This design was run with modified .lib files in place of the original ASAP7 PDK's. Gate delays, capacitances and power were changed (see the excerpt below), so these are not the results of the original ASAP7. The PDK's .lef, .gds and wire RC files are unchanged.

<file path="src/rtl/serial_adder_ctrl.sv">
// rtl/serial_adder_ctrl.sv - bit-serial adder: one full-adder cell walked LSB-first over WIDTH cycles.
// Optional two's-complement overflow flag enabled by defining SERIAL_ADD_OVF_EN.
module serial_adder_ctrl #(
    parameter int WIDTH = 8
) (
    input  logic             clk,
    input  logic             rst,
    input  logic             in_valid,
    output logic             in_ready,
    input  logic [WIDTH-1:0] a,
    input  logic [WIDTH-1:0] b,
    input  logic             cin,
    output logic             out_valid,
    input  logic             out_ready,
    output logic [WIDTH-1:0] sum,
    output logic             cout,
    output logic             busy,
    output logic             ovf
);

    localparam int CNT_W = $clog2(WIDTH);
    localparam logic [CNT_W-1:0] LAST_BIT = CNT_W'(WIDTH - 1);

    typedef enum logic [1:0] {
        S_IDLE = 2'd0,
        S_RUN  = 2'd1,
        S_DONE = 2'd2
    } state_t;

    state_t           r_state;
    state_t           w_next_state;

    logic [WIDTH-1:0] r_a_sh;
    logic [WIDTH-1:0] r_b_sh;
    logic [WIDTH-1:0] r_sum_sh;
    logic [WIDTH-1:0] r_sum;
    logic             r_carry;
    logic             r_cout;
    logic [CNT_W-1:0] r_cnt;

    logic             w_accept;
    logic             w_last;
    logic             w_sum_bit;
    logic             w_carry_out;

    assign w_sum_bit   = r_a_sh[0] ^ r_b_sh[0] ^ r_carry;
    assign w_carry_out = (r_a_sh[0] & r_b_sh[0]) | (r_a_sh[0] & r_carry) | (r_b_sh[0] & r_carry);
    assign w_accept    = (r_state == S_IDLE) && in_valid;
    assign w_last      = (r_state == S_RUN) && (r_cnt == LAST_BIT);

    always_ff @(posedge clk or posedge rst) begin
        if (rst) begin
            r_state <= S_IDLE;
        end else begin
            r_state <= w_next_state;
        end
    end

    always_comb begin
        w_next_state = r_state;
        case (r_state)
            S_IDLE: if (in_valid)  w_next_state = S_RUN;
            S_RUN:  if (w_last)    w_next_state = S_DONE;
            S_DONE: if (out_ready) w_next_state = S_IDLE;
            default:               w_next_state = S_IDLE;
        endcase
    end

    // Result registers are separate from sum_sh so sum/cout stay frozen while the next operation shifts.
    always_ff @(posedge clk or posedge rst) begin
        if (rst) begin
            r_a_sh   <= '0;
            r_b_sh   <= '0;
            r_sum_sh <= '0;
            r_sum    <= '0;
            r_carry  <= 1'b0;
            r_cout   <= 1'b0;
            r_cnt    <= '0;
        end else if (w_accept) begin
            r_a_sh  <= a;
            r_b_sh  <= b;
            r_carry <= cin;
            r_cnt   <= '0;
        end else if (r_state == S_RUN) begin
            r_a_sh   <= r_a_sh >> 1;
            r_b_sh   <= r_b_sh >> 1;
            r_sum_sh <= {w_sum_bit, r_sum_sh[WIDTH-1:1]};
            r_carry  <= w_carry_out;
            if (w_last) begin
                r_sum  <= {w_sum_bit, r_sum_sh[WIDTH-1:1]};
                r_cout <= w_carry_out;
            end else begin
                r_cnt <= r_cnt + CNT_W'(1);
            end
        end
    end

`ifdef SERIAL_ADD_OVF_EN
    logic r_ovf;

    // At the last bit r_carry is the carry into the sign bit.
    always_ff @(posedge clk or posedge rst) begin
        if (rst) begin
            r_ovf <= 1'b0;
        end else if (w_last) begin
            r_ovf <= r_carry ^ w_carry_out;
        end
    end

    assign ovf = r_ovf;
`else
    assign ovf = 1'b0;
`endif

    assign in_ready  = (r_state == S_IDLE);
    assign busy      = (r_state == S_RUN);
    assign out_valid = (r_state == S_DONE);
    assign sum       = r_sum;
    assign cout      = r_cout;

endmodule

</file>
<file path="config.mk">
export PLATFORM = asap7
export DESIGN_NAME = serial_adder_ctrl
export DESIGN_NICKNAME = d
export VERILOG_FILES = /design/src/rtl/serial_adder_ctrl.sv
export SDC_FILE = /design/constraint.sdc
export NUM_CORES = 1
export LEC_CHECK = 0
export ABC_AREA = 0
export BUFFER_PORTS_ARGS = -buffer_cell BUFx2_ASAP7_75t_R
export CORE_UTILIZATION = 51
export CORNER = TC
export DETAILED_ROUTE_END_ITERATION = 8
export PLACE_DENSITY = 0.77
export SYNTH_ARGS = -nofsm -noshare
export SYNTH_HDL_FRONTEND = slang
export SYNTH_SLANG_ARGS = --single-unit
export TC_NLDM_LIB_FILES = /design/modified/asap7sc7p5t_AO_RVT_TT_nldm_211120.lib /design/modified/asap7sc7p5t_INVBUF_RVT_TT_nldm_220122.lib /design/modified/asap7sc7p5t_OA_RVT_TT_nldm_211120.lib /design/modified/asap7sc7p5t_SIMPLE_RVT_TT_nldm_211120.lib /design/modified/asap7sc7p5t_SEQ_RVT_TT_nldm_220123.lib
export TNS_END_PERCENT = 10
</file>
<file path="constraint.sdc">
# times in ps, capacitances in fF
create_clock -name clk -period 138 [get_ports clk]
set_clock_uncertainty 5 [all_clocks]
set_input_delay 20.7 -clock clk [delete_from_list [all_inputs] [get_ports clk]]
set_output_delay 20.7 -clock clk [all_outputs]
set_load 2 [all_outputs]
</file>
<file path="asap7_excerpts/config.mk">
# Some lines of asap7/config.mk
# The design's config.mk overrides what is set with ?=.
export DONT_USE_CELLS          = *x1p*_ASAP7* *xp*_ASAP7*
export DONT_USE_CELLS          += SDF* ICG*
export IO_PLACER_H             ?= M4
export IO_PLACER_V             ?= M5
export PLACE_DENSITY ?= 0.60
export MIN_ROUTING_LAYER       ?= M2
export MIN_CLK_ROUTING_LAYER   ?= M4
export MAX_ROUTING_LAYER       ?= M7
</file>
<file path="asap7_excerpts/tech.lef">
# Some lines of asap7/lef/asap7_tech_1x_201209.lef
LAYER M1
  TYPE ROUTING ;
  DIRECTION VERTICAL ;
  PITCH 0.036 ;
  WIDTH 0.018 ;
END M1
LAYER M2
  TYPE ROUTING ;
  DIRECTION HORIZONTAL ;
  WIDTH 0.018 ;
  PITCH 0.045 0.036 ;
END M2
LAYER M3
  TYPE ROUTING ;
  DIRECTION VERTICAL ;
  PITCH 0.036 ;
  WIDTH 0.018 ;
END M3
LAYER M4
  TYPE ROUTING ;
  DIRECTION HORIZONTAL ;
  PITCH 0.048 ;
  WIDTH 0.024 ;
END M4
LAYER M5
  TYPE ROUTING ;
  DIRECTION VERTICAL ;
  PITCH 0.048 ;
  WIDTH 0.024 ;
END M5
LAYER M6
  TYPE ROUTING ;
  DIRECTION HORIZONTAL ;
  PITCH 0.064 ;
  WIDTH 0.032 ;
END M6
LAYER M7
  TYPE ROUTING ;
  DIRECTION VERTICAL ;
  PITCH 0.064 ;
  WIDTH 0.032 ;
  TYPE ROUTING ;
  DIRECTION VERTICAL ;
END M7
# Some lines of asap7/lef/asap7sc7p5t_28_R_1x_220121a.lef
SITE asap7sc7p5t
  CLASS CORE ;
  SIZE 0.054 BY 0.270 ;
END asap7sc7p5t
</file>
<file path="asap7_excerpts/setRC.tcl">
# Some lines of asap7/setRC.tcl
# kohm/um and fF/um, for estimates until the routed wires are extracted.
set_layer_rc -layer M2 -resistance 4.62311E-02 -capacitance 1.84542E-01
set_layer_rc -layer M3 -resistance 3.63251E-02 -capacitance 1.53955E-01
set_layer_rc -layer M4 -resistance 2.03083E-02 -capacitance 1.89434E-01
set_layer_rc -layer M5 -resistance 1.93005E-02 -capacitance 1.71593E-01
set_layer_rc -layer M6 -resistance 1.18619E-02 -capacitance 1.76146E-01
set_layer_rc -layer M7 -resistance 1.25311E-02 -capacitance 1.47030E-01
set_wire_rc -signal -resistance 3.23151E-02 -capacitance 1.73323E-01
set_wire_rc -clock -resistance 5.13971E-02 -capacitance 1.44549E-01
</file>
<file path="asap7_excerpts/modified/cells.lib">
/* Modified .lib (not the original ASAP7 values) */
/* An excerpt, not the whole library; the values are the modified ones that the flow read. It holds,
   for a selection of cell families, the type with the most total area after synthesis of run 1. It
   also covers part of the worst setup path after layout of run 1. Delay tables are given for some
   arcs of that path, cut to the rows and columns near its slews and loads. Further tables are
   examples, with their first few index points only. All files have the units and conditions of the
   first. Other cells, attributes and tables are omitted. */
/* /design/modified/asap7sc7p5t_AO_RVT_TT_nldm_211120.lib (modified) */
library (asap7sc7p5t_AO_RVT_TT_nldm_211120) {
  delay_model : table_lookup;
  capacitive_load_unit (1,ff);
  leakage_power_unit : "1pW";
  time_unit : "1ps";
  voltage_unit : "1V";
  nom_voltage : 0.7;
  lu_table_template (delay_template_7x7_x1) {
    variable_1 : input_net_transition;
    variable_2 : total_output_net_capacitance;
  }
  power_lut_template (power_template_7x7_x1) {
    variable_1 : input_transition_time;
    variable_2 : total_output_net_capacitance;
  }
  cell (AOI21x1_ASAP7_75t_R) {
    area : 0.11664;
    leakage_power () {
      value : 250.109;
    }
    pin (Y) {
      direction : output;
      function : "(!A1 * !B) + (!A2 * !B)";
      timing () {
        related_pin : "A1";
        timing_sense : negative_unate;
        timing_type : combinational;
        cell_rise (delay_template_7x7_x1) {
          index_1 ("5, 10");
          index_2 ("0.36, 0.72, 1.44");
          values ( \
            "4.19423, 4.97861, 6.48577", \
            "4.83444, 5.61138, 7.12756" \
          );
        }
      }
      internal_power () {
        related_pin : "B";
        when : "(!A1 * !A2)";
        rise_power (power_template_7x7_x1) {
          index_1 ("5, 10");
          index_2 ("0.36, 0.72, 1.44");
          values ( \
            "0.16995, 0.172595, 0.175821", \
            "0.166101, 0.16939, 0.172366" \
          );
        }
      }
    }
    pin (A1) {
      direction : input;
      capacitance : 1.17927;
    }
    pin (A2) {
      direction : input;
      capacitance : 1.02109;
    }
    pin (B) {
      direction : input;
      capacitance : 1.20243;
    }
  }
}
/* /design/modified/asap7sc7p5t_INVBUF_RVT_TT_nldm_220122.lib (modified) */
library (asap7sc7p5t_INVBUF_RVT_TT_nldm_211120) {
  lu_table_template (delay_template_7x7_x1) {
    variable_1 : input_net_transition;
    variable_2 : total_output_net_capacitance;
  }
  power_lut_template (power_template_7x7_x1) {
    variable_1 : input_transition_time;
    variable_2 : total_output_net_capacitance;
  }
  cell (BUFx2_ASAP7_75t_R) {
    area : 0.0729;
    leakage_power () {
      value : 305.594;
    }
    pin (Y) {
      direction : output;
      function : "A";
    }
    pin (A) {
      direction : input;
      capacitance : 0.406052;
    }
  }
  cell (BUFx6f_ASAP7_75t_R) {
    area : 0.1458;
    pin (Y) {
      direction : output;
      function : "A";
      timing () {
        related_pin : "A";
        timing_sense : positive_unate;
        timing_type : combinational;
        cell_fall (delay_template_7x7_x1) {
          index_1 ("5, 10, 20, 40, 80");
          index_2 ("2.88, 5.76, 11.52, 23.04");
          values ( \
            "7.9279, 9.05215, 10.9321, 14.2876", \
            "8.8429, 9.9681, 11.8518, 15.2126", \
            "10.6302, 11.7394, 13.6234, 16.9761", \
            "13.6369, 14.8011, 16.7505, 20.1307", \
            "17.7892, 19.0567, 21.0874, 24.5552" \
          );
        }
      }
    }
    pin (A) {
      direction : input;
      capacitance : 0.914181;
    }
  }
  cell (INVx1_ASAP7_75t_R) {
    area : 0.04374;
    leakage_power () {
      value : 65.4833;
    }
    pin (Y) {
      direction : output;
      function : "!A";
      internal_power () {
        related_pin : "A";
        rise_power (power_template_7x7_x1) {
          index_1 ("5, 10");
          index_2 ("0.72, 1.44");
          values ( \
            "0.0984766, 0.101053", \
            "0.094152, 0.0965828" \
          );
        }
      }
    }
    pin (A) {
      direction : input;
      capacitance : 0.632327;
    }
  }
  cell (INVx3_ASAP7_75t_R) {
    area : 0.0729;
    pin (Y) {
      direction : output;
      function : "!A";
      timing () {
        related_pin : "A";
        timing_sense : negative_unate;
        timing_type : combinational;
        cell_fall (delay_template_7x7_x1) {
          index_1 ("10, 20");
          index_2 ("1.44, 2.88, 5.76");
          values ( \
            "4.69435, 6.09231, 8.38303", \
            "6.12183, 8.02109, 10.9283" \
          );
        }
      }
    }
    pin (A) {
      direction : input;
      capacitance : 1.8022;
    }
  }
}
/* /design/modified/asap7sc7p5t_OA_RVT_TT_nldm_211120.lib (modified) */
library (asap7sc7p5t_OA_RVT_TT_nldm_211120) {
  lu_table_template (delay_template_7x7_x1) {
    variable_1 : input_net_transition;
    variable_2 : total_output_net_capacitance;
  }
  cell (OA211x2_ASAP7_75t_R) {
    area : 0.11664;
    leakage_power () {
      value : 323.23;
    }
    pin (Y) {
      direction : output;
      function : "(A1 * B * C) + (A2 * B * C)";
      timing () {
        related_pin : "A1";
        timing_sense : positive_unate;
        timing_type : combinational;
        cell_rise (delay_template_7x7_x1) {
          index_1 ("5, 10, 20");
          index_2 ("1.44, 2.88");
          values ( \
            "16.6715, 19.3247", \
            "17.5644, 20.2209", \
            "19.5258, 22.1727" \
          );
        }
      }
    }
    pin (A1) {
      direction : input;
      capacitance : 0.400235;
    }
    pin (A2) {
      direction : input;
      capacitance : 0.423865;
    }
    pin (B) {
      direction : input;
      capacitance : 0.322926;
    }
    pin (C) {
      direction : input;
      capacitance : 0.331652;
    }
  }
}
/* /design/modified/asap7sc7p5t_SIMPLE_RVT_TT_nldm_211120.lib (modified) */
library (asap7sc7p5t_SIMPLE_RVT_TT_nldm_211120) {
  lu_table_template (delay_template_7x7_x1) {
    variable_1 : input_net_transition;
    variable_2 : total_output_net_capacitance;
  }
  cell (AND4x1_ASAP7_75t_R) {
    area : 0.10206;
    leakage_power () {
      value : 141.877;
    }
    pin (Y) {
      direction : output;
      function : "(A * B * C * D)";
      timing () {
        related_pin : "A";
        timing_sense : positive_unate;
        timing_type : combinational;
        cell_rise (delay_template_7x7_x1) {
          index_1 ("5, 10, 20");
          index_2 ("0.72, 1.44, 2.88");
          values ( \
            "16.1139, 18.6378, 22.9089", \
            "16.8045, 19.3501, 23.5896", \
            "18.4034, 20.9246, 25.1812" \
          );
        }
      }
    }
    pin (A) {
      direction : input;
      capacitance : 0.499481;
    }
    pin (B) {
      direction : input;
      capacitance : 0.464118;
    }
    pin (C) {
      direction : input;
      capacitance : 0.461415;
    }
    pin (D) {
      direction : input;
      capacitance : 0.476934;
    }
  }
  cell (FAx1_ASAP7_75t_R) {
    area : 0.20412;
    leakage_power () {
      value : 326.771;
    }
    pin (CON) {
      direction : output;
      function : "(!A * !B) + (!A * !CI) + (!B * !CI)";
      timing () {
        related_pin : "A";
        timing_sense : negative_unate;
        timing_type : combinational;
        cell_rise (delay_template_7x7_x1) {
          index_1 ("5, 10");
          index_2 ("0.72, 1.44, 2.88");
          values ( \
            "11.269, 14.5747, 21.15", \
            "12.2077, 15.5449, 22.1122" \
          );
        }
      }
    }
    pin (SN) {
      direction : output;
      function : "(A * B * !CI) + (A * !B * CI) + (!A * B * CI) + (!A * !B * !CI)";
    }
    pin (A) {
      direction : input;
      capacitance : 1.38849;
    }
    pin (B) {
      direction : input;
      capacitance : 1.5175;
    }
    pin (CI) {
      direction : input;
      capacitance : 1.13579;
    }
  }
  cell (NAND2x2_ASAP7_75t_R) {
    area : 0.1458;
    leakage_power () {
      value : 324.798;
    }
    pin (Y) {
      direction : output;
      function : "(!A) + (!B)";
      timing () {
        related_pin : "B";
        timing_sense : negative_unate;
        timing_type : combinational;
        cell_rise (delay_template_7x7_x1) {
          index_1 ("5, 10, 20, 40");
          index_2 ("1.44, 2.88, 5.76");
          values ( \
            "5.30625, 7.21525, 10.9005", \
            "6.3829, 8.27433, 11.9179", \
            "8.3395, 10.49, 14.1369", \
            "11.1509, 14.0408, 18.6509" \
          );
        }
      }
    }
    pin (A) {
      direction : input;
      capacitance : 1.57608;
    }
    pin (B) {
      direction : input;
      capacitance : 1.67241;
    }
  }
  cell (NOR3x1_ASAP7_75t_R) {
    area : 0.16038;
    leakage_power () {
      value : 223.91;
    }
    pin (Y) {
      direction : output;
      function : "(!A * !B * !C)";
      timing () {
        related_pin : "A";
        timing_sense : negative_unate;
        timing_type : combinational;
        cell_rise (delay_template_7x7_x1) {
          index_1 ("5, 10");
          index_2 ("0.72, 1.44");
          values ( \
            "5.86454, 7.7767", \
            "6.72646, 8.69165" \
          );
        }
      }
    }
    pin (A) {
      direction : input;
      capacitance : 1.06583;
    }
    pin (B) {
      direction : input;
      capacitance : 1.03535;
    }
    pin (C) {
      direction : input;
      capacitance : 1.00051;
    }
  }
  cell (OR4x1_ASAP7_75t_R) {
    area : 0.10206;
    leakage_power () {
      value : 153.671;
    }
    pin (Y) {
      direction : output;
      function : "(A) + (B) + (C) + (D)";
      timing () {
        related_pin : "A";
        timing_sense : positive_unate;
        timing_type : combinational;
        cell_rise (delay_template_7x7_x1) {
          index_1 ("5, 10, 20");
          index_2 ("0.72, 1.44, 2.88");
          values ( \
            "10.2573, 12.5873, 17.0128", \
            "11.5455, 13.8644, 18.294", \
            "13.7608, 16.0811, 20.5164" \
          );
        }
      }
    }
    pin (A) {
      direction : input;
      capacitance : 0.524634;
    }
    pin (B) {
      direction : input;
      capacitance : 0.485632;
    }
    pin (C) {
      direction : input;
      capacitance : 0.482044;
    }
    pin (D) {
      direction : input;
      capacitance : 0.499164;
    }
  }
  cell (TIEHIx1_ASAP7_75t_R) {
    area : 0.04374;
    leakage_power () {
      value : 1.92026;
    }
    pin (H) {
      direction : output;
      function : "1";
    }
  }
}
/* /design/modified/asap7sc7p5t_SEQ_RVT_TT_nldm_220123.lib (modified) */
library (asap7sc7p5t_SEQ_RVT_TT_nldm_220123) {
  lu_table_template (delay_template_7x7) {
    variable_1 : input_net_transition;
    variable_2 : total_output_net_capacitance;
  }
  power_lut_template (passive_power_template_7x1) {
    variable_1 : input_transition_time;
  }
  cell (DFFASRHQNx1_ASAP7_75t_R) {
    area : 0.37908;
    leakage_power () {
      value : 689.646;
    }
    pin (QN) {
      direction : output;
      function : "IQN";
      timing () {
        related_pin : "CLK";
        timing_sense : non_unate;
        timing_type : rising_edge;
        cell_fall (delay_template_7x7) {
          index_1 ("5, 10, 20");
          index_2 ("1.44, 2.88, 5.76");
          values ( \
            "45.3437, 52.4286, 62.9033", \
            "46.6892, 53.7774, 64.2521", \
            "49.3092, 56.3988, 66.8754" \
          );
        }
      }
    }
    pin (CLK) {
      direction : input;
      capacitance : 0.402722;
      internal_power () {
        when : "(!D * !RESETN * !SETN * !QN)";
        rise_power (passive_power_template_7x1) {
          index_1 ("5, 10, 20");
          values ( \
            "0.176229, 0.174311, 0.17109" \
          );
        }
      }
    }
    pin (D) {
      direction : input;
      capacitance : 0.488661;
    }
    pin (RESETN) {
      direction : input;
      capacitance : 0.643617;
    }
    pin (SETN) {
      direction : input;
      capacitance : 0.939122;
    }
    ff (IQN,IQNN) {
      clear : "!SETN";
      clocked_on : "CLK";
      next_state : "!D";
      preset : "!RESETN";
    }
  }
}
</file>
# results with the modified .lib
# == The excerpt's cells in the synthesized netlist of run 1 ==
# synth_cell_usage
cell_type,count,total_area_um2
DFFASRHQNx1,38,14.405
AOI21x1,17,1.983
INVx1,33,1.443
AND4x1,9,0.919
BUFx2,10,0.729
BUFx6f,3,0.437
OA211x2,2,0.233
FAx1,1,0.204
OR4x1,2,0.204
NOR3x1,1,0.160
NAND2x2,1,0.146
INVx3,1,0.073
TIEHIx1,1,0.044
types not in the excerpt (15),60,5.919
all cells,179,26.900

# == Slew, load and delay along the final worst setup path of run 1 ==
# With extracted wires. A load is pins plus wire; the timer also models wire resistance, so a delay can differ from the table's value at that load.
# layout_path_start
kind,register -> output
launch_clk_at_ps,23.4
# layout_path_arcs
cell_type,pins,edges,input_wire_delay_ps,input_transition_ps,fanout,load_cap_fF,arc_delay_ps,t_out_ps
DFFASRHQNx1,CLK to QN,rise to fall,0.0,15.5,2,1.76,49.7,73.1
BUFx6f,A to Y,fall to fall,0.1,23.7,25,17.35,14.3,87.5
NAND2x2,B to Y,fall to rise,2.3,15.7,2,2.51,8.9,98.8
INVx3,A to Y,rise to fall,0.3,10.9,2,1.86,5.2,104.3
BUFx6f,A to Y,fall to fall,0.2,5.4,1,2.45,7.7,112.2
# layout_capture
arrival_ps,112.6
t_required_ps,112.3
setup_slack_ps,-0.3

# results with the modified .lib
==> summary.md, run 1 <==
| Metric | Value |
|---|---|
| Leak | `49.2 nW` |
| Unrepaired setup endpoints after global routing | `yes` |
| CTS tree | `done` |
| Worst hold path class | `primary input to register` |
| Slew headroom | `between 80% and 90%` |
| CTS H-tree lvls | `2` |
| Post-layout min period | `approximately 140 ps` |
| Antenna cells | `0` |
| Width of the die | `9.26 um` |
| Vias | `just under 2000` |
| Clock slew at reported path FFs | `roughly 16 ps` |
| DRC violations left | `0` |
| Total CTS buffers | `5` |
| Crit-path max FO | `25` |
| Final period utilization | `100%` |
| Grt ovf | `0` |
| Die H | `approximately 9.3 um` |
| DIE AREA | `between 80 and 90 sq um` |
| Worst-margin pin slew | `between 50 and 60 ps` |
| WHS | `roughly 4.0 ps` |
| Vias in the first global route | `about 1800` |
| Pwr Density | `slightly below 40000 nW/um^2` |
| Setup violators final | `1` |
| Max-slew violations | `0` |
| All-Layer GR Usage | `7.23%` |
| Final Hold Fails | `0` |
| Area grow syn2layout | `29.1%` |
| Sequential element share of the synthesized area | `a little over half` |
| Num Clock Sinks | `38` |
| Antenna viol nets, final | `0` |
| PnR worst setup slack | `-0.250 ps` |
| Clk buf depth | `2` |
| Rows | `26` |
| Post-synth cell types | `28` |
| Detailed Place HPWL | `~340 um` |
| Vias per Instance | `just over 6` |
| Fmax achieved | `~7.2 GHz` |
| VDD IR max | `between 8000 and 9000 uV` |
| Initial core utilization | `53.0%` |
| Post-synthesis register bit count | `38` |
| CP required | `around 110 ps` |
| Fill cells | `260` |
| Cells after Synth | `between 150 and 200` |
| I/O Buffers | `32` |
| Arr. time, crit path | `~110 ps` |
| Status | `finished with violations` |
| # IOs | `34` |
| CP Launch Type | `register` |
| Routed Wire Length | `about 500 um` |
| Clk root buf | `BUFx2` |
| WL/cell | `approximately 1.5 um` |
| Core area | `50.8 sq um` |
| Crit end category | `primary output` |
| DRT Pass-1 Iters | `2` |
| Largest net degree at the start of global routing | `29` |
| Final Net Count | `290` |
| Max cap viols | `0` |
| Synth Cell Area | `26.9 sq um` |
| Share of cells above drive strength 1 | `29.4%` |
| Synth Warn # | `1` |
| First-pass GRT wire length | `approximately 810 um` |
| Layout Utilization | `68.4%` |
| Worst-Skew Late Latency | `23 ps` |
| Critical path class | `register to primary output` |
| Final RePlAce weighted congestion | `a little under 0.5` |
| 1st-iter DRT viols | `41` |
| Syn Area/Cell | `approximately 0.15 sq um` |
| Failing checks | `setup timing` |
## flip-flops by register name (all words and copies together), names as in the netlist
| register | flops |
|---|---|
| r_b_sh | 8 |
| cout | 1 |
| r_sum_sh | 7 |
| sum | 8 |
| r_carry | 1 |
| r_a_sh | 8 |
| r_state | 2 |
| r_cnt | 3 |
## logic make-up after synthesis
kind of cell | count (synthesis) | share of synthesized area [%]
AO/OA/AOI/OAI | 56 | 22.8
buffers and inverters | 54 | 12.2
flip-flops | 38 | 53.6
AND/OR/NAND/NOR | 28 | 10.3
other | 2 | 0.325
adder cells (fa/ha/maj) | 1 | 0.759
## power by group
part / total [mW] / internal, mW / switching (mW) / leakage, nW
sequential: 0.435 / 0.351 / 0.0840 / 15.9
combinational: 0.779 / 0.356 / 0.423 / 32.1
clock: 0.140 / 0.0458 / 0.0942 / 1.23
total: 1.35 / 0.753 / 0.601 / 49.2
## synthesized netlist by cell type, drive strengths merged
cell type  count  area share, %
DFFASRHQN     38             54
INV           36            6.2
AO21          18            5.9
BUF           18            6.1
AOI21         17            7.4
AO32          15            6.5
AND3           9            2.9
AND4           9            3.4
AND2           2           0.65
AOI211         2            1.3
OA211          2           0.87
OR3            2           0.65
OR4            2           0.76
AO22           1           0.49
FA             1           0.76
NAND2          1           0.54
NOR2           1           0.33
NOR3           1           0.60
OAI21          1           0.43
OR5            1           0.43
TIEHI          1           0.16
TIELO          1           0.16
## per-layer routing
layer | vias to the layer above | GRT usage (%) | part of all wire [%] | wire length (um)
M7 | - | 0 | 0 | 0
M6 | 0 | 0 | 0 | 0
M5 | 0 | 2.42 | 3.9 | 19
M4 | 24 | 3.02 | 9.6 | 47
M3 | 116 | 14.6 | 52 | 255
M2 | 1070 | 15.3 | 34 | 169
M1 | 745 | - | - | -
## final timing paths
path	start	end	slack [ps]	cells after the start
setup reg to reg	r_state[1]$_DFFE_PP0P_	r_cnt[1]$_DFFE_PP0P_	0.3	5
hold / removal	a[1]	r_a_sh[1]$_DFFE_PP0P_	4	3
hold reg to reg	r_sum_sh[1]$_DFFE_PP0P_	r_sum_sh[1]$_DFFE_PP0P_	35	1
setup / recovery	r_state[1]$_DFFE_PP0P_	busy	-0.3	4
max in group asynchronous	rst	r_sum_sh[3]$_DFFE_PP0P_	82	4
min in group asynchronous	rst	cout$_DFFE_PP0P_	6	3
## area by class of cell
cell class,instances,area (sq um),share of cell area (%)
flip-flops and latches,38,14.4,41.5
clock buffers,6,0.481,1.39
well taps,52,1.52,4.37
multi-input cells,85,9.23,26.6
clock inverters,2,0.131,0.378
tie cells,39,1.71,4.91
inverters,36,1.69,4.87
repair buffers,63,5.57,16.0
## repair_timing
item                                    in CTS  in global routing
pin swaps                                    1                  1
endpoints found under the setup margin       3                  3
hold buffers                                 4                  0
hold endpoints to repair                    13                  0
resized for setup                            6                 12
setup buffers                                8                  6
gates cloned                                 1                  0
## cells in the final DEF, fill, tap and decap left out
cell	instances
INVx3	2
AOI211x1	2
OR3x1	2
AO22x1	1
OR5x1	1
BUFx6f	9
NAND2x2	1
OA211x2	2
AND4x1	9
DFFASRHQNx1	38
TIEHIx1	38
AOI21x1	17
BUFx4f	1
BUFx2	38
BUFx3	20
FAx1	1
INVx4	2
AND3x1	9
AO32x1	15
TIELOx1	1
AO21x1	18
BUFx4	1
NOR2x1	1
AND2x4	2
INVx1	33
NOR3x1	1
INVx2	1
OR4x1	2
OAI21x1	1
## worst max-delay path: stages (launching register included)
cell and delay, ps:
DFFASRHQNx1 50, BUFx6f 14, NAND2x2 9, INVx3 5, BUFx6f 8
## through the flow
step           cell area (sq um)  setup slack (ps)  instances  setup TNS, ps  total power [mW]
2_1_floorplan               28.5              2.29        216              0              1.00
3_3_place_gp                32.0              9.25        295              0              1.09
3_5_place_dp                32.0              6.86        295              0              1.10
4_1_cts                     34.0            -0.278        316         -0.319              1.32
5_1_grt                     34.7             -4.62        321          -7.15              1.41
6_report                    34.7            -0.250        321         -0.250              1.35
Note: power is estimated with default switching activity, not from simulation.
==> inputs of run 2 (changes only) <==
- SKIP_CTS_REPAIR_TIMING: unset -> 1
- SLEW_MARGIN: unset -> 20
# results with the modified .lib
==> summary.md, run 2 (synthesis results as in run 1) <==
| Metric | Value |
|---|---|
| Worst-Skew Late Latency | `23 ps (about the same)` |
| Total CTS buffers | `5 (unchanged)` |
| Crit-path max FO | `4 (-84%)` |
| M3 wire length | `252 um (-1.2%)` |
| Initial core utilization | `53.0% (unchanged)` |
| Slew headroom | `77.9% (-3.9 points)` |
| Setup violators final | `4 (+3)` |
| Final RePlAce weighted congestion | `0.497 (unchanged)` |
| Hold Crit Start | `a[1]` |
| Most common cell after layout, fill and taps aside | `BUFx2` |
| Fin Setup TNS | `-7.84 ps (-7.58 ps)` |
| CTS tree | `done` |
| DRT Pass-1 Iters | `4 (+2)` |
| Die H | `9.26 um (unchanged)` |
| DRC violations left | `0 (unchanged)` |
| Num Clock Sinks | `38 (unchanged)` |
| # IOs | `34 (unchanged)` |
| Clock slew at reported path FFs | `16 ps (about the same)` |
| All-Layer GR Usage | `6.78% (-0.44 points)` |
| Leak | `48.0 nW (-2.5%)` |
| Vias | `1944 (-0.56%)` |
| Vias per Instance | `6.06 (-0.56%)` |
| I/O Buffers | `32 (unchanged)` |
| Worst hold path class | `primary input to register` |
| CTS H-tree lvls | `2 (unchanged)` |
| Largest net degree at the start of global routing | `29 (unchanged)` |
| Placed instance area | `32.0 sq um (unchanged)` |
| Most frequent cells in the layout | `BUFx2 (41), DFFASRHQNx1 (38), TIEHIx1 (38), INVx1 (33), BUFx3 (21)` |
| Final period utilization | `103% (+3.0 points)` |
| Core area | `50.8 sq um (unchanged)` |
| Area grow syn2layout | `28.0%` |
| Setup crit start | `r_state[1]$_DFFE_PP0P_` |
| R2r setup slk | `-0.07 ps (about the same)` |
| Antenna cells | `0 (unchanged)` |
| 1st-iter DRT viols | `24 (-41%)` |
| Grt ovf | `0 (unchanged)` |
| First-pass GRT wire length | `756 um (-6.7%)` |
| Fmax achieved | `7.02 GHz (-2.9%)` |
| Critical path class | `register to primary output` |
| Clk root buf | `BUFx2` |
| Max cap viols | `0 (unchanged)` |
| PnR worst setup slack | `-4.44 ps (-4.19 ps)` |
| WL M2 | `166 um (-1.8%)` |
| Pwr Density | `38600 nW/um^2 (-1.0%)` |
| Failing checks | `setup timing` |
| VDD IR max | `8570 uV (-1.0%)` |
| Worst-margin pin slew | `70.8 ps (+12.4 ps)` |
| WL/cell | `1.51 um (-1.2%)` |
| Routed Wire Length | `485 um (-1.2%)` |
| Vias in the first global route | `1726 (-5.6%)` |
| DIE AREA | `85.8 sq um (unchanged)` |
| Detailed Place HPWL | `344 um (unchanged)` |
| Fill cells | `269 (+3.5%)` |
| M4 wire length | `47 um (unchanged)` |
| Final Hold Fails | `0 (unchanged)` |
| Arr. time, crit path | `117 ps (+4 ps)` |
| Unrepaired setup endpoints after global routing | `yes` |
| Crit end category | `primary output` |
| Pre-CTS setup slack | `6.86 ps (unchanged)` |
| Reg2reg start | `r_state[1]$_DFFE_PP0P_` |
| Status | `finished with violations` |
| Max-slew violations | `0 (unchanged)` |
| CP required | `112 ps (about the same)` |
| Final Cell Area | `34.4 sq um (-0.88%)` |
| Final Net Count | `290 (unchanged)` |
| CP Launch Type | `register` |
| Rows | `26 (unchanged)` |
| Share of cells above drive strength 1 | `29.4% (unchanged)` |
| Antenna viol nets, final | `0 (unchanged)` |
| Clk buf depth | `2 (unchanged)` |
| WHS | `4.63 ps (+0.647 ps)` |
| Post-layout min period | `142 ps (+4.19 ps)` |
| Width of the die | `9.26 um (unchanged)` |
[run 2: changes by cell type in the layout (fill, tap and decap cells not counted), moves of 2 or more]
cell,before,now
AND2x2,0,2
BUFx6f,9,4
BUFx2,38,41
AND2x4,2,0
[run 2: path summary, 6_finish.rpt]
check | depth (start not counted) | endpoint
min in group asynchronous | 3 | cout$_DFFE_PP0P_
max in group asynchronous | 4 | r_state[0]$_DFFE_PP0P_
max reg2reg | 4 | r_cnt[1]$_DFFE_PP0P_
max | 4 | busy
min | 3 | r_a_sh[1]$_DFFE_PP0P_
min reg2reg | 1 | r_sum_sh[1]$_DFFE_PP0P_
[run 2: critical path: stages (launching register included)]
cell	delay [ps]
DFFASRHQNx1	58
BUFx6f	13
NAND2x2	8
INVx3	6
BUFx6f	8
[run 2: power by group]
group / total (mW) / internal (mW) / switching [mW]
Sequential: 0.437 / 0.351 / 0.0863
Clock: 0.140 / 0.0458 / 0.0943
Combinational: 0.751 / 0.337 / 0.413
[run 2: area by class of cell]
| cell class | instances | area (sq um) | area share (%) |
|---|---|---|---|
| inverter | 36 | 1.66 | 4.83 |
| timing repair buffer | 63 | 5.41 | 15.7 |
| multi-input combinational | 85 | 9.11 | 26.5 |
| tap | 52 | 1.52 | 4.40 |
| clock buffer | 6 | 0.481 | 1.40 |
| tie | 39 | 1.71 | 4.96 |
| clock inverter | 2 | 0.131 | 0.381 |
| sequential | 38 | 14.4 | 41.8 |
[run 2: metrics by stage]
stage	util [%]	instances	total power, mW
after floorplan	-	216	1.00
after global placement	63.0	295	1.09
after detailed placement	63.0	295	1.10
after CTS	64.2	303	1.25
after global routing	67.8	321	1.38
final	67.8	321	1.33
[run 2: per-layer routing]
metal	share of wire (%)	GRT usage [%]	vias up
M7	0	0	-
M6	0	0	0
M5	3.9	2.51	0
M4	9.7	2.97	23
M3	52	13.4	122
M2	34	14.4	1054
M1	-	-	745
==> inputs of run 3 (changes only) <==
- clock period: 138 -> 119 ps (I/O delays scaled with it)
# results with the modified .lib
==> summary.md, run 3 (synthesis results as in run 1) <==
| Metric | Value |
|---|---|
| Status | `finished with violations` |
| Failing checks | `setup timing` |
| Setup violators final | `38 (+34)` |
| Fill cells | `265 (-1.5%)` |
| Detailed Place HPWL | `368 um (+7.1%)` |
| Total CTS buffers | `5 (unchanged)` |
| Switching part of the total power | `42.4% (-2.3 points)` |
| # IOs | `34 (unchanged)` |
| Worst Hold End | `r_a_sh[3]$_DFFE_PP0P_` |
| Int Pwr | `0.980 mW (+33%)` |
| Max-slew violations | `0 (unchanged)` |
| Cells after DPL | `308 (+4.4%)` |
| Hold Crit Depth | `3 (unchanged)` |
| WL M2 | `179 um (+7.8%)` |
| DRC violations left | `0 (unchanged)` |
| Setup crit start | `r_state[0]$_DFFE_PP0P_` |
| Switching power | `0.721 mW (+21%)` |
| WL/cell | `1.58 um (+4.9%)` |
| Clk buf depth | `2 (unchanged)` |
| Final Cell Area | `36.4 sq um (+5.8%)` |
| Arr. time, crit path | `116 ps (about the same)` |
| Antenna cells | `0 (unchanged)` |
| Area grow syn2layout | `35.3%` |
| Num Clock Sinks | `38 (unchanged)` |
| R2R cell count | `4 (unchanged)` |
| PnR worst setup slack | `-19.5 ps (-15.0 ps)` |
| Slew headroom | `81.5% (+3.6 points)` |
| Clk root buf | `BUFx2` |
| Clock slew at reported path FFs | `16 ps (about the same)` |
| M3 wire length | `278 um (+10%)` |
| CP required | `96 ps (-16 ps)` |
| Rows | `26 (unchanged)` |
| Core area | `50.8 sq um (unchanged)` |
| Worst-Skew Late Latency | `24 ps (about the same)` |
| Leak | `55.4 nW (+15%)` |
| R2r setup slk | `-16 ps (-16 ps)` |
| Vias | `1999 (+2.8%)` |
| Max cap viols | `0 (unchanged)` |
| Post-layout min period | `~140 ps` |
| Final Net Count | `301 (+3.8%)` |
| Antenna viol nets, final | `0 (unchanged)` |
| Final Hold Fails | `0 (unchanged)` |
| Width of the die | `9.26 um (unchanged)` |
| Fmax achieved | `7.22 GHz` |
| Grt ovf | `0 (unchanged)` |
| WHS | `1.43 ps (-3.20 ps)` |
| Pwr Density | `46700 nW/um^2 (+21%)` |
| Total Power | `1.70 mW (+28%)` |
| VDD IR max | `10600 uV (+23%)` |
| First-pass GRT wire length | `791 um (+4.6%)` |
| Crit-path max FO | `7 (+3)` |
| Vias in the first global route | `1746 (+1.2%)` |
| Critical path class | `register to primary output` |
| CP Launch Type | `register` |
| Largest net degree at the start of global routing | `29 (unchanged)` |
| Clock power share | `12.1% (+1.5 points)` |
| Die H | `9.26 um (unchanged)` |
| Unrepaired setup endpoints after global routing | `yes` |
| Top Usage Layer GRT | `M2` |
| M2 usage | `15.6% (+1.1 points)` |
| Final RePlAce weighted congestion | `0.517 (+4.0%)` |
| Sequential fraction of design power | `29.7% (-3.2 points)` |
| Share of cells above drive strength 1 | `33.2% (+3.8 points)` |
| M4 wire length | `54 um (+15%)` |
| Most frequent cells in the layout | `DFFASRHQNx1 (38), TIEHIx1 (38), BUFx3 (35), BUFx2 (33), INVx1 (31)` |
| Routed Wire Length | `526 um (+8.5%)` |
| Placed instance area | `33.5 sq um (+4.7%)` |
| I/O Buffers | `32 (unchanged)` |
| Hold Crit Start | `a[3]` |
| 1st-iter DRT viols | `48 (+100%)` |
| M3 Track Usage GR | `13.9% (+0.55 points)` |
| Reg2reg start | `r_state[0]$_DFFE_PP0P_` |
| CTS tree | `done` |
| Final Instance Count excl. Fillers | `332 (+3.4%)` |
| All-Layer GR Usage | `7.14% (+0.35 points)` |
| Initial core utilization | `53.0% (unchanged)` |
| Worst-margin pin slew | `59.2 ps (-11.6 ps)` |
| DIE AREA | `85.8 sq um (unchanged)` |
| Final period utilization | `116%` |
| Crit end category | `primary output` |
| Comb power frac | `58.2% (+1.7 points)` |
| Vias per Instance | `6.02 (-0.58%)` |
| RR Endpoint | `r_cnt[1]$_DFFE_PP0P_` |
| CTS H-tree lvls | `2 (unchanged)` |
| DRT Pass-1 Iters | `3 (-1)` |
| Worst hold path class | `primary input to register` |
| M4 usage | `2.93% (-0.047 points)` |
## run 3: changes by cell type in the layout (fill, tap and decap cells not counted), moves of 2 or more
| cell | before | now |
|---|---|---|
| BUFx2 | 41 | 33 |
| AND2x2 | 2 | 0 |
| BUFx3 | 21 | 35 |
| AND2x4 | 0 | 2 |
| BUFx6f | 4 | 13 |
| INVx1 | 33 | 31 |
## run 3: metal layers
layer,part of all wire (%),up-vias
M6,0,0
M2,34,1069
M1,-,767
M3,53,140
M7,0,-
M4,10,23
M5,2.7,0
## run 3: worst max-delay path by stage
stage | depth (start not counted) | slack, ps | endpoint
after detailed placement | 4 | -8 | cout$_DFFE_PP0P_
after CTS | 5 | -23 | busy
after floorplan | 4 | -13 | r_cnt[1]$_DFFE_PP0P_
after global placement | 4 | -6 | cout$_DFFE_PP0P_
final | 5 | -19 | busy
after global routing | 5 | -22 | busy
## run 3: per-stage QoR
| step | setup WS (ps) | TNS, ps | util [%] |
|---|---|---|---|
| 2_1_floorplan | -12.5 | -299 | - |
| 3_3_place_gp | -5.54 | -51.2 | 65.9 |
| 3_5_place_dp | -8.47 | -80.8 | 65.9 |
| 4_1_cts | -22.8 | -172 | 67.6 |
| 5_1_grt | -22.5 | -465 | 71.7 |
| 6_report | -19.5 | -399 | 71.7 |
## run 3: power by group through the flow
stage	registers, mW	clock network [mW]	logic [mW]
after floorplan	0.497	0	0.680
after CTS	0.505	0.207	0.853
final	0.504	0.206	0.990
after detailed placement	0.510	0	0.850
after global routing	0.514	0.216	1.03
after global placement	0.505	0	0.836
## run 3: worst max-delay path, stage by stage, from the launching register on
cell         delay [ps]
DFFASRHQNx1          49
BUFx3                14
INVx6                 6
NAND2x2               6
INVx3                 7
BUFx6f                8
## run 3: final cells by class
class                   count  area (sq um)  area share [%]
clock buffers               8         0.831            2.28
inverters                  36          1.75            4.81
multi-input cells          85          9.35            25.7
flip-flops and latches     38          14.4            39.6
well taps                  52          1.52            4.16
tie cells                  39          1.71            4.69
repair buffers             74          6.85            18.8
